### src/rtl/apb_rr_master_if.sv
// -----------------------------------------------------------------------------
// apb_rr_master_if
//   Bundles the requester-side handshake and the APB bus of apb_rr_master.
//
//   Requester side (flattened vectors, requester i at [i*W +: W]):
//     req_valid, req_write, req_addr, req_wdata   -> into the master
//     req_ack, rsp_rdata, rsp_err, grant_id       <- from the master
//   APB side:
//     PSEL, PENABLE, PADDR, PWRITE, PWDATA        <- from the master
//     PREADY, PRDATA, PSLVERR                     -> into the master
//
//   modport master : view taken by apb_rr_master
//   modport slave  : view taken by whatever surrounds it (requesters + APB slave)
// -----------------------------------------------------------------------------
interface apb_rr_master_if #(
   parameter int NUM_REQ = 4,
   parameter int ADDR_W  = 32,
   parameter int DATA_W  = 32
);
   localparam int ID_W = $clog2(NUM_REQ);

   // requester handshake
   logic [NUM_REQ-1:0]        req_valid;
   logic [NUM_REQ-1:0]        req_write;
   logic [NUM_REQ*ADDR_W-1:0] req_addr;
   logic [NUM_REQ*DATA_W-1:0] req_wdata;
   logic [NUM_REQ-1:0]        req_ack;
   logic [DATA_W-1:0]         rsp_rdata;
   logic                      rsp_err;
   logic [ID_W-1:0]           grant_id;

   // APB bus
   logic                      PSEL;
   logic                      PENABLE;
   logic [ADDR_W-1:0]         PADDR;
   logic                      PWRITE;
   logic [DATA_W-1:0]         PWDATA;
   logic                      PREADY;
   logic [DATA_W-1:0]         PRDATA;
   logic                      PSLVERR;

   modport master (
      input  req_valid, req_write, req_addr, req_wdata,
      output req_ack, rsp_rdata, rsp_err, grant_id,
      output PSEL, PENABLE, PADDR, PWRITE, PWDATA,
      input  PREADY, PRDATA, PSLVERR
   );

   modport slave (
      output req_valid, req_write, req_addr, req_wdata,
      input  req_ack, rsp_rdata, rsp_err, grant_id,
      input  PSEL, PENABLE, PADDR, PWRITE, PWDATA,
      output PREADY, PRDATA, PSLVERR
   );
endinterface

### src/rtl/apb_rr_master.sv
// -----------------------------------------------------------------------------
// apb_rr_master
//   Round-robin APB master: NUM_REQ local requesters share one APB slave port.
//   The FSM picks a winner in IDLE, latches its command, runs SETUP/ACCESS and
//   returns read data / error with a one-cycle one-hot acknowledge. A slave that
//   keeps PREADY low for TIMEOUT ACCESS cycles is cut off with an error ack.
//
//   Ports:
//     PCLK    clock, rising edge
//     PRESET  asynchronous reset, active-high
//     bus     apb_rr_master_if.master (requester handshake + APB bus)
//
//   All outputs are registered. Reset leaves the RR pointer at NUM_REQ-1 so
//   requester 0 has first priority.
// -----------------------------------------------------------------------------
module apb_rr_master #(
   parameter int NUM_REQ = 4,
   parameter int ADDR_W  = 32,
   parameter int DATA_W  = 32,
   parameter int TIMEOUT = 16
) (
   input  logic           PCLK,
   input  logic           PRESET,
   apb_rr_master_if.master bus
);
   localparam int ID_W  = $clog2(NUM_REQ);
   localparam int CNT_W = $clog2(TIMEOUT);
   localparam logic [CNT_W-1:0] CNT_LAST = CNT_W'(TIMEOUT - 1);

   typedef enum logic [1:0] {
      IDLE   = 2'd0,
      SETUP  = 2'd1,
      ACCESS = 2'd2
   } state_t;

   state_t               state_reg;
   logic [ID_W-1:0]      ptr_reg;
   logic [CNT_W-1:0]     wait_cnt_reg;

   logic                 psel_reg;
   logic                 penable_reg;
   logic [ADDR_W-1:0]    paddr_reg;
   logic                 pwrite_reg;
   logic [DATA_W-1:0]    pwdata_reg;
   logic [NUM_REQ-1:0]   ack_reg;
   logic [DATA_W-1:0]    rdata_reg;
   logic                 err_reg;
   logic [ID_W-1:0]      grant_reg;

   // ---------------------------------------------------------------------------
   // Arbitration
   // ---------------------------------------------------------------------------
   // The requester being acknowledged this cycle still has req_valid high (it
   // only drops it after seeing the ack), so it must not be granted again.
   logic [NUM_REQ-1:0]   eligible;
   assign eligible = bus.req_valid & ~ack_reg;

   // Scan position gi looks at requester (ptr+1+gi) mod NUM_REQ, so position 0
   // is the requester right after the last winner.
   logic [ID_W-1:0]      scan_idx [NUM_REQ];
   logic [NUM_REQ-1:0]   scan_hit;

   for (genvar gi = 0; gi < NUM_REQ; gi++) begin : g_scan
      assign scan_idx[gi] = ID_W'((int'(ptr_reg) + gi + 1) % NUM_REQ);
      assign scan_hit[gi] = eligible[scan_idx[gi]];
   end

   logic                 found;
   logic [ID_W-1:0]      winner;

   // Walk from the lowest priority upward so the earliest scan position wins.
   always_comb begin
      found  = 1'b0;
      winner = '0;
      for (int k = NUM_REQ - 1; k >= 0; k--) begin
         if (scan_hit[k]) begin
            found  = 1'b1;
            winner = scan_idx[k];
         end
      end
   end

   // Winner's command fields, selected out of the flattened request vectors.
   logic [ADDR_W-1:0]    win_addr;
   logic [DATA_W-1:0]    win_wdata;
   logic                 win_write;

   assign win_addr  = bus.req_addr[int'(winner) * ADDR_W +: ADDR_W];
   assign win_wdata = bus.req_wdata[int'(winner) * DATA_W +: DATA_W];
   assign win_write = bus.req_write[winner];

   // ---------------------------------------------------------------------------
   // Transfer FSM (all outputs registered here)
   // ---------------------------------------------------------------------------
   always_ff @(posedge PCLK or posedge PRESET) begin
      if (PRESET) begin
         state_reg    <= IDLE;
         ptr_reg      <= ID_W'(NUM_REQ - 1);
         wait_cnt_reg <= '0;
         psel_reg     <= 1'b0;
         penable_reg  <= 1'b0;
         paddr_reg    <= '0;
         pwrite_reg   <= 1'b0;
         pwdata_reg   <= '0;
         ack_reg      <= '0;
         rdata_reg    <= '0;
         err_reg      <= 1'b0;
         grant_reg    <= '0;
      end else begin
         // ack is a single-cycle pulse; every other output holds unless updated
         ack_reg <= '0;

         case (state_reg)
            IDLE: begin
               if (found) begin
                  paddr_reg  <= win_addr;
                  pwrite_reg <= win_write;
                  pwdata_reg <= win_write ? win_wdata : '0;
                  grant_reg  <= winner;
                  ptr_reg    <= winner;
                  psel_reg   <= 1'b1;
                  state_reg  <= SETUP;
               end
            end

            SETUP: begin
               penable_reg  <= 1'b1;
               wait_cnt_reg <= '0;
               state_reg    <= ACCESS;
            end

            ACCESS: begin
               if (bus.PREADY) begin
                  psel_reg    <= 1'b0;
                  penable_reg <= 1'b0;
                  ack_reg     <= NUM_REQ'(1) << grant_reg;
                  rdata_reg   <= pwrite_reg ? '0 : bus.PRDATA;
                  err_reg     <= bus.PSLVERR;
                  state_reg   <= IDLE;
               end else if (wait_cnt_reg == CNT_LAST) begin
                  // slave stalled for TIMEOUT cycles: abandon with an error ack
                  psel_reg    <= 1'b0;
                  penable_reg <= 1'b0;
                  ack_reg     <= NUM_REQ'(1) << grant_reg;
                  rdata_reg   <= '0;
                  err_reg     <= 1'b1;
                  state_reg   <= IDLE;
               end else begin
                  wait_cnt_reg <= wait_cnt_reg + 1'b1;
               end
            end

            default: begin
               psel_reg    <= 1'b0;
               penable_reg <= 1'b0;
               state_reg   <= IDLE;
            end
         endcase
      end
   end

   // ---------------------------------------------------------------------------
   // Output mapping
   // ---------------------------------------------------------------------------
   assign bus.PSEL      = psel_reg;
   assign bus.PENABLE   = penable_reg;
   assign bus.PADDR     = paddr_reg;
   assign bus.PWRITE    = pwrite_reg;
   assign bus.PWDATA    = pwdata_reg;
   assign bus.req_ack   = ack_reg;
   assign bus.rsp_rdata = rdata_reg;
   assign bus.rsp_err   = err_reg;
   assign bus.grant_id  = grant_reg;

endmodule

### src/flat_wrapper.sv
// flat-port wrapper written by rule: the top's interface ports become plain ports
module apb_rr_master_flat 
#(
   parameter int NUM_REQ = 4,
   parameter int ADDR_W  = 32,
   parameter int DATA_W  = 32,
   parameter int TIMEOUT = 16
)
  (PCLK, PRESET, bus_req_valid, bus_req_write, bus_req_addr, bus_req_wdata, bus_req_ack, bus_rsp_rdata, bus_rsp_err, bus_grant_id, bus_PSEL, bus_PENABLE, bus_PADDR, bus_PWRITE, bus_PWDATA, bus_PREADY, bus_PRDATA, bus_PSLVERR);
  apb_rr_master_if #(.NUM_REQ(NUM_REQ), .ADDR_W(ADDR_W), .DATA_W(DATA_W)) bus_i ();
  input  logic PCLK;
  input  logic PRESET;
  input wire logic [$bits(bus_i.req_valid)-1:0] bus_req_valid;
  input wire logic [$bits(bus_i.req_write)-1:0] bus_req_write;
  input wire logic [$bits(bus_i.req_addr)-1:0] bus_req_addr;
  input wire logic [$bits(bus_i.req_wdata)-1:0] bus_req_wdata;
  output wire logic [$bits(bus_i.req_ack)-1:0] bus_req_ack;
  output wire logic [$bits(bus_i.rsp_rdata)-1:0] bus_rsp_rdata;
  output wire logic [$bits(bus_i.rsp_err)-1:0] bus_rsp_err;
  output wire logic [$bits(bus_i.grant_id)-1:0] bus_grant_id;
  output wire logic [$bits(bus_i.PSEL)-1:0] bus_PSEL;
  output wire logic [$bits(bus_i.PENABLE)-1:0] bus_PENABLE;
  output wire logic [$bits(bus_i.PADDR)-1:0] bus_PADDR;
  output wire logic [$bits(bus_i.PWRITE)-1:0] bus_PWRITE;
  output wire logic [$bits(bus_i.PWDATA)-1:0] bus_PWDATA;
  input wire logic [$bits(bus_i.PREADY)-1:0] bus_PREADY;
  input wire logic [$bits(bus_i.PRDATA)-1:0] bus_PRDATA;
  input wire logic [$bits(bus_i.PSLVERR)-1:0] bus_PSLVERR;
  assign bus_i.req_valid = bus_req_valid;
  assign bus_i.req_write = bus_req_write;
  assign bus_i.req_addr = bus_req_addr;
  assign bus_i.req_wdata = bus_req_wdata;
  assign bus_req_ack = bus_i.req_ack;
  assign bus_rsp_rdata = bus_i.rsp_rdata;
  assign bus_rsp_err = bus_i.rsp_err;
  assign bus_grant_id = bus_i.grant_id;
  assign bus_PSEL = bus_i.PSEL;
  assign bus_PENABLE = bus_i.PENABLE;
  assign bus_PADDR = bus_i.PADDR;
  assign bus_PWRITE = bus_i.PWRITE;
  assign bus_PWDATA = bus_i.PWDATA;
  assign bus_i.PREADY = bus_PREADY;
  assign bus_i.PRDATA = bus_PRDATA;
  assign bus_i.PSLVERR = bus_PSLVERR;
  apb_rr_master #(.NUM_REQ(NUM_REQ), .ADDR_W(ADDR_W), .DATA_W(DATA_W), .TIMEOUT(TIMEOUT)) u_core (.PCLK(PCLK), .PRESET(PRESET), .bus(bus_i));
endmodule
### config.mk
export PLATFORM = asap7
export DESIGN_NAME = apb_rr_master_flat
export DESIGN_NICKNAME = d
export VERILOG_FILES = /design/src/rtl/apb_rr_master_if.sv /design/src/rtl/apb_rr_master.sv /design/src/flat_wrapper.sv
export SDC_FILE = /design/constraint.sdc
export NUM_CORES = 1
export LEC_CHECK = 0
export ABC_AREA = 1
export BUFFER_PORTS_ARGS = -buffer_cell BUFx4_ASAP7_75t_R
export CORE_ASPECT_RATIO = 0.8
export CORE_MARGIN = 0.5
export CORE_UTILIZATION = 55
export CORNER = TC
export DETAILED_ROUTE_END_ITERATION = 10
export HOLD_SLACK_MARGIN = 12.0
export PLACE_DENSITY = 0.95
export SKIP_LAST_GASP = 1
export SYNTH_ARGS = -nofsm -noshare
export SYNTH_HDL_FRONTEND = slang
export SYNTH_SLANG_ARGS = --single-unit
### constraint.sdc
# times in ps, capacitances in fF
create_clock -name PCLK -period 870 [get_ports PCLK]
set_input_delay 130.5 -clock PCLK [delete_from_list [all_inputs] [get_ports PCLK]]
set_output_delay 130.5 -clock PCLK [all_outputs]
set_load 5 [all_outputs]
Word-level counts from Yosys, hierarchy flattened:

Index checks and enable logic that the tools add are counted.

* register bits: 114
* latch bits: 0
* bits in writable memories: 0
* bits in read-only memories: 0
* bits of input ports: 300
* output and inout bits: 106
* word-level logic and storage cells: 86
* memories kept: 0

* add/subtract/negate cells: 7
* multipliers: 0
* divide/modulo/power cells: 0
* $lt $le $gt $ge: 5
* equal/unequal tests: 7
* shifts and indexed selects: 3
* muxes and demuxes: 39
* bitwise operators: 4
* reduce and logical (&&, ||, !) cells: 9

Operators by type and width (count)
* indexed part select 128 x 8 -> 32 bit: 2
* 2-to-1 mux 32 bit: 4
* 2-to-1 mux 4 bit: 5
* < comparator 2 x 3 -> 1 bit (second input constant): 5
* 2-to-1 mux 1 bit: 14
* 2-to-1 mux 2 bit: 7
* adder 2 bit (second input constant): 5
* binary-select mux 1 bit (select 2 bit): 5
* case mux 4 bit (2 select lines): 1
* AND reduction 2 bit: 4
* case mux 1 bit (3 select lines): 2
* case mux 2 bit (3 select lines): 1
* AND reduction 3 bit: 2
* adder 4 x 1 -> 4 bit (second input constant): 1
* AND 4 bit: 1
* == test 4 bit (second input constant): 1
* != test 2 bit (second input constant): 2
* NOT 4 bit: 1
* nonzero test 2 bit: 2
* << shifter 1 x 2 -> 4 bit (first input constant): 1
* != test 3 x 2 -> 1 bit (second input constant): 1
* adder 2 x 1 -> 2 bit (second input constant): 1
* == test 2 x 1 -> 1 bit (second input constant): 1
* == test 2 bit (second input constant): 1
* other kinds (3): 4

Logic depth before layout (Yosys ltp):

Gate-level depths: netlist of run 1.

* word-level depth: 11
* gate-level depth with buffers: 15
* depth with buffers taken out: 11

Least setup slack after synthesis of run 1:

OpenSTA, ideal clock, no wires.

* path kind: input port to flip-flop
* start: input port bus_req_valid[1]
* end: register u_core.pwdata_reg[10], in the netlist u_core.bus.PWDATA[10]
* library setup time: 23.6 ps
* data arrival time: 381.2 ps
* required time: 846.4 ps
* path slack: 465.2 ps
* stages: 12
* buffers on the path: 2
* path through: AOI21x1 > INVx1 > NAND2x1 > NOR2x1 > OAI21x1 > AND2x4 > INVx2 > BUFx4f > BUFx2 > AOI21x1 > NOR2x1 > OAI21x1

* longest elaborated chain between the ends: 10
* elaborated cells between the ends (all ways): 22
* classes of those cells: shift: 1; mux: 19; bitwise: 1; reduce/logical: 1

Ends and longest elaborated chain
* start: declaration: RTL line flat_wrapper.sv:13 `input wire logic [$bits(bus_i.req_valid)-1:0] bus_req_valid;`
* AND 4 bit *: RTL line apb_rr_master.sv:56 `assign eligible = bus.req_valid & ~ack_reg;`
* parallel branches: the longest is 9 deep, another holds indexed part select 128 x 8 -> 32 bit
* end signal: assignment: RTL line apb_rr_master.sv:118 `pwdata_reg <= win_write ? win_wdata : '0;`
* end: declaration: RTL line apb_rr_master.sv:44 `logic [DATA_W-1:0] pwdata_reg;`

Every way passes the cells marked *. The select of a mux whose other input is x is not followed.
A chain may end at the register's enable or synchronous reset.

Worst setup path after layout of run 1:

* start: register u_core.ptr_reg[0]
* end: register u_core.paddr_reg[15], in the netlist u_core.bus.PADDR[15]

* longest elaborated chain between the ends: 9
* elaborated cells between the ends (all ways): 24
* classes of those cells: add/sub: 6; shift: 1; mux: 16; reduce/logical: 1

Ends and longest elaborated chain
* start: declaration: RTL line apb_rr_master.sv:37 `logic [ID_W-1:0] ptr_reg;`
* start signal: assignment: RTL line apb_rr_master.sv:98 `ptr_reg <= ID_W'(NUM_REQ - 1);`
* start signal: assignment: RTL line apb_rr_master.sv:120 `ptr_reg <= winner;`
* adder 2 bit (2 in series): RTL line apb_rr_master.sv:64 `assign scan_idx[gi] = ID_W'((int'(ptr_reg) + gi + 1) % NUM_REQ);`
* binary-select mux 1 bit (select 2 bit): RTL line apb_rr_master.sv:65 `assign scan_hit[gi] = eligible[scan_idx[gi]];`
* 2-to-1 mux 1 bit (implied by the code): RTL line apb_rr_master.sv:65
* 2-to-1 mux 2 bit / 2-to-1 mux 1 bit (equally long branches) (4 in series): RTL line apb_rr_master.sv:76 `if (scan_hit[k]) begin`
* indexed part select 128 x 8 -> 32 bit / AND reduction 2 bit (equally long branches)
* end signal: assignment: RTL line apb_rr_master.sv:116 `paddr_reg <= win_addr;`
* end: declaration: RTL line apb_rr_master.sv:42 `logic [ADDR_W-1:0] paddr_reg;`

Several ways; a longest one is shown, not always the timed one. The select of a mux whose other input is x is not followed.

==> results of run 1 <==
## worst max-delay path, cell delays in order (launching register included)
cell	delay, ps
DFFASRHQNx1	127
INVx2	56
AOI21x1	33
OAI21x1	15
NAND2x1	16
NAND2x1	15
AOI21x1	63
NOR2x2	82
BUFx6f	58
OA21x2	44
OAI21x1	10
OAI21x1	15
## power by group through the flow
stage | combinational [mW] | clock, mW | sequential, mW
floorplan | 1.09 | 0 | 0.263
global placement | 1.25 | 0 | 0.276
detailed placement | 1.26 | 0 | 0.277
CTS | 1.27 | 0.174 | 0.275
global route | 1.32 | 0.179 | 0.278
finish | 1.27 | 0.174 | 0.275
## cell families after synthesis
family / share of synthesized area, %
flops: 34.25
other cells: 0.03467
xor+xnor: 0.2542
compound gates: 33.20
buf+inv: 10.62
simple gates: 21.63
## metrics by stage
step | cell area [um2] | hold WS (ps)
global route | 175.3 | 70.43
global placement | 169.9 | 67.13
CTS | 174.8 | 68.25
detailed placement | 169.9 | 68.52
floorplan | 131.1 | 66.07
finish | 175.3 | 68.39
## layout make-up
cell class | instances | area [um2]
inverters | 153 | 6.823
clock buffers | 21 | 4.053
multi-input cells | 679 | 69.50
tie cells | 114 | 4.986
well taps | 100 | 2.916
clock inverters | 10 | 0.9040
fillers | 1079 | 52.17
repair buffers | 416 | 42.88
flip-flops and latches | 114 | 43.22
## worst max-delay path by stage
stage	start	end	slack (ps)	cells after the start
3_3_place_gp	bus_req_valid[2]	u_core.bus.PWDATA[0]$_DFFE_PP0P_	310	13
6_report	u_core.ptr_reg[0]$_DFFE_PP1P_	u_core.bus.PADDR[15]$_DFFE_PP0P_	291	11
2_1_floorplan	PRESET	u_core.ptr_reg[0]$_DFFE_PP1P_	303	1
5_1_grt	u_core.ptr_reg[0]$_DFFE_PP1P_	u_core.bus.PWDATA[0]$_DFFE_PP0P_	272	11
4_1_cts	u_core.ptr_reg[0]$_DFFE_PP1P_	u_core.bus.PWDATA[9]$_DFFE_PP0P_	301	11
3_5_place_dp	bus_req_valid[1]	u_core.bus.PWDATA[1]$_DFFE_PP0P_	304	13
## cell usage in the layout (no fill, tap or decap), drive strengths merged
cell type,Yosys,final
AND4,32,32
TIEHI,1,114
OR3,42,42
NOR2,163,163
AND3,6,6
OAI21,180,180
NAND2,54,54
INV,153,163
XOR2,1,1
AO32,1,1
AND2,5,5
BUF,77,437
DFFASRHQN,114,114
AO21,45,45
AOI21,112,112
XNOR2,1,1
OA21,37,37
## routing by layer
layer / up-vias / share of wire (%) / global-route usage, %
M6: 0 / 0 / 0
M5: 0 / 5.9 / 5.672
M4: 250 / 17 / 8.604
M3: 1066 / 47 / 31.63
M7: - / 0 / 0
M1: 4168 / - / -
M2: 5787 / 31 / 34.03
==> run summary, run 1 <==
Post-Syn Area = 126.2 um2
Rel. slew slack = 19.54%
Syn Area/Cell = 0.1232 um2
Leakage = 134.8 nW
IO buf count = 405
CTS tree = built
Non-Filler Instances = 1607
Int Power = 0.8001 mW
Maximum VDD drop = 7.769 mV
Wire per inst = 2.133 um
Final weighted congestion in routability-driven placement = 0.6099
Syn-to-layout area delta = 38.93%
Antenna diodes = 0
Crit path capture type = flip-flop
Startpoint Class = flip-flop
Max Slew Vio Count = 0
Global-route wire length before repair = 5350 um
CP max FO = 53
Die width = 17.93 um
Synth top cells by count = OAI21x1 (180), NOR2x1 (159), INVx1 (149)
Synth area leader = DFFASRHQNx1
Clock Pin Slew Worst Setup and Hold Paths = 15 ps
DRT iter0 DRCs = 262
DR vias = 11270
Reg2Reg Launch Point = u_core.ptr_reg[0]$_DFFE_PP1P_
Area contributors post-synth = DFFASRHQNx1 (34%), OAI21x1 (17%), NOR2x1 (11%)
Root Driver = BUFx4
Switch share = 53.54%
Remaining DRCs = 0
Hold path start = u_core.bus.grant_id[1]$_DFFE_PP0P_
Sequential Power Share = 16.0%
Post-Syn Instances = 1024
Clock tree sinks = 114
# resized after CTS = 0
Async S/R FF share, synth = 100.0%
TNS Setup = 0 ps
Arrival time at the worst endpoint = 650 ps
Final Hold Fails = 0
Max Clock Skew = 4.801 ps
Run status = finished clean
Combinational share of power = 73.9%
Net Switching = 0.9221 mW
Post-Route Utilization = 77.06%
M2 wire length = 1046 um
Share of cells above drive strength 1 = 33.38%
Final nets = 1795
Slew @ Worst Pin = 257.5 ps
Hold Path Class = flip-flop to flip-flop
Core area = 227.4 um2
Syn. warnings = 1
CTS H-tree lvls = 4
Pwr Total = 1.722 mW
Top cell type's share of synthesized area = 34.25%
Fmax = 1728 MHz
Detailed Place HPWL = 2569 um
Yosys cell types = 25
Crit Path Category = flip-flop to flip-flop
Largest net degree at the start of global routing = 115
Critical Path RT = 942 ps
Chip Height = 14.55 um
Setup violators final = 0
Flop-to-flop setup slack = 291 ps
Vias in the first global route = 10860
Row cnt = 50
Longest Clk Path Bufs = 2
Tcrit/Tclk final = 66.52%
Total gr overflow = 0
Die area = 260.9 um2
Sequential area share after synthesis = 34.25%
RSZ-0062 raised after global routing = no
GRT Util Overall = 16.21%
Final Critical Period = 578.7 ps
Top Ports = 406
1st-pass router iterations = 4
Hold Crit Depth = 1
M4 wire len = 580 um
Reg2reg end = u_core.bus.PADDR[15]$_DFFE_PP0P_
Most numerous cell in the Yosys netlist = OAI21x1
Fin worst setup slack = 291.3 ps
Clk Latency, worst-skew pair = 83 ps
Routed Antenna Nets = 0
Effective utilization at floorplan = 55.47%
PD cells = 9826 nW/um2
Post-Place Cells = 1575
Clk pwr share = 10.1%
Max-cap violation count = 0
Hold endpoint = u_core.bus.req_ack[1]$_DFF_PP0_
Primary FF master, synth = DFFASRHQNx1
Final WL = 3428 um
R2r worst-path depth = 11
Post-synthesis register bit count = 114
CTS Hold Buffers Added = 0
TritonCTS Buffers = 17
Via density per instance = 7.014
# Post-CTS Setup Buffers = 0
M3 wire length = 1600 um
Setup Slack @ Placement = 303.7 ps
Note: power is estimated with default switching activity, not from simulation.
==> run 2, diff against run 1 <==
- CORE_UTILIZATION: 55 -> 46
- PLACE_DENSITY: 0.95 -> 0.91
- clock period: 870 -> 490 ps (I/O delays scaled with it)
==> run 2 against run 1 <==
  * Flip-flop and latch count unchanged
  * Register-to-register slack worse by 290 ps
  * Total power grew 80%
  * Fmax grew 18%
  * Critical path type unchanged
  * Critical endpoint is now u_core.bus.PWDATA[6]$_DFFE_PP0P_
  * Largest cell class unchanged
==> run summary, run 2 (same netlist as run 1, synthesis figures left out) <==
DR vias = 11240
Final WL = 3447 um
Final Critical Period = 488.6 ps
Busiest grt layer = M2
Fmax = 2047 MHz
Reg2Reg Launch Point = u_core.ptr_reg[0]$_DFFE_PP1P_
Longest Clk Path Bufs = 2
M2 Track Usage GR = 28.99%
Syn-to-layout area delta = 40.96%
DRT iter0 DRCs = 213
1st-pass router iterations = 4
Effective utilization at floorplan = 46.85%
Clock Pin Slew Worst Setup and Hold Paths = 16 ps
Final nets = 1813
Antenna diodes = 0
Crit path buffers/inverters = 4
Rel. slew slack = 33.27%
Slew @ Worst Pin = 213.5 ps
Crit path capture type = flip-flop
Top Ports = 406
Maximum VDD drop = 7.457 mV
Run status = finished clean
Via density per instance = 6.879
Pwr Total = 3.092 mW
RSZ-0062 raised after global routing = no
Hold Crit Depth = 3
Global-route wire length before repair = 5422 um
M3 usage = 26.81%
Wire per inst = 2.110 um
Root Driver = BUFx4
R2r worst-path depth = 12
Row cnt = 54
Critical Path RT = 551 ps
Setup violators final = 0
Crit. path cell count = 12
Crit Path Category = flip-flop to flip-flop
Die width = 19.52 um
Arrival time at the worst endpoint = 550 ps
Hold path start = bus_req_addr[38]
Flop-to-flop setup slack = 1 ps
Most frequent CP cell = OAI21x1
Core area = 269.3 um2
GRT Util Overall = 13.76%
Routed Antenna Nets = 0
Clk Latency, worst-skew pair = 85 ps
Detailed Place HPWL = 2732 um
Vias in the first global route = 11000
CP cell instances = BUFx3, INVx3, AOI21x1, OAI21x1, OAI21x1, NOR2x2, BUFx6f, OAI21x1, AOI21x1, OAI21x1, BUFx6f, OAI21x1
Largest net degree at the start of global routing = 54
CP top delay family = compound AO/OA/AOI/OAI gates
Slowest-stage cell, CP = DFFASRHQNx1
IO buf count = 405
Final Hold Fails = 0
Startpoint Class = flip-flop
Most common cell after layout, fill and taps aside = BUFx4
Max Clock Skew = 6.462 ps
Die area = 308.6 um2
GRT M4 Usage = 7.836%
Max-cap violation count = 0
Chip Height = 15.81 um
Hold Path Class = input port to flip-flop
Remaining DRCs = 0
Leakage = 137.2 nW
Share of cells above drive strength 1 = 34.21%
CP max FO = 53
Max Slew Vio Count = 0
Setup crit start = u_core.ptr_reg[0]$_DFFE_PP1P_
Final weighted congestion in routability-driven placement = 0.5806
Total gr overflow = 0
CTS tree = built
Max incr delay on CP = 55 ps
CTS H-tree lvls = 4
Clock tree sinks = 114
PD cells = 17390 nW/um2
TritonCTS Buffers = 17
Tcrit/Tclk final = 99.71%
Commonest non-fill, non-tap cells in the layout = BUFx4 (406), OAI21x1 (180), NOR2x1 (159)
TNS Setup = 0 ps
==> run 2: final timing paths <==
| kind | endpoint |
|---|---|
| setup / recovery | u_core.bus.PWDATA[6]$_DFFE_PP0P_ |
| max in group asynchronous | u_core.bus.PWDATA[0]$_DFFE_PP0P_ |
| hold / removal | u_core.bus.PADDR[6]$_DFFE_PP0P_ |
| setup reg to reg | u_core.bus.PWDATA[6]$_DFFE_PP0P_ |
| hold reg to reg | u_core.bus.req_ack[0]$_DFF_PP0_ |
| min in group asynchronous | u_core.bus.PWDATA[12]$_DFFE_PP0P_ |
==> run 2: through the flow <==
stage / utilization [%] / std cells / area [um2] / setup slack, ps / hold slack [ps]
finish: 66.04 / 1634 / 177.8 / 1.417 / 17.86
global route: 66.04 / 1634 / 177.8 / 2.575 / 13.07
CTS: 66.04 / 1634 / 177.8 / 28.39 / 15.79
detailed placement: 63.95 / 1602 / 172.2 / 27.32 / 68.31
global placement: 63.95 / 1602 / 172.2 / 30.52 / 67.34
floorplan: - / 1137 / 131.1 / 114.3 / 66.07
==> run 2: layer usage <==
layer / wire length (um) / vias up / part of all wire, %
M1: - / 4205 / -
M2: 1093 / 5855 / 32
M3: 1626 / 968 / 47
M4: 560 / 210 / 16
M5: 167 / 2 / 4.8
M6: 0 / 0 / 0
M7: 0 / - / 0
==> run 2: final cells by class <==
class,count,area (um2)
inverter,153,6.838
sequential,114,43.22
timing repair buffer,434,44.51
tie,114,4.986
clock inverter,12,1.779
multi-input combinational,679,69.50
clock buffer,20,3.849
fill,1379,91.43
tap,108,3.149
==> run 2: report_power, final <==
| group | leakage (nW) | switching, mW | total (mW) | internal (mW) |
|---|---|---|---|---|
| clock network | 7.11 | 0.135 | 0.310 | 0.175 |
| logic | 111 | 1.47 | 2.31 | 0.841 |
| registers | 18.7 | 0.0537 | 0.470 | 0.416 |
| total | 137 | 1.66 | 3.09 | 1.43 |
==> run 2: worst min-delay path, cell delays in order <==
cell	delay, ps
BUFx4	22
OAI21x1	13
OAI21x1	8
==> run 2: timing repair <==
item                                    CTS  global route
hold buffers                              0             0
endpoints found under the setup margin    0            14
setup buffers                             0             0
resized for setup                         0             1
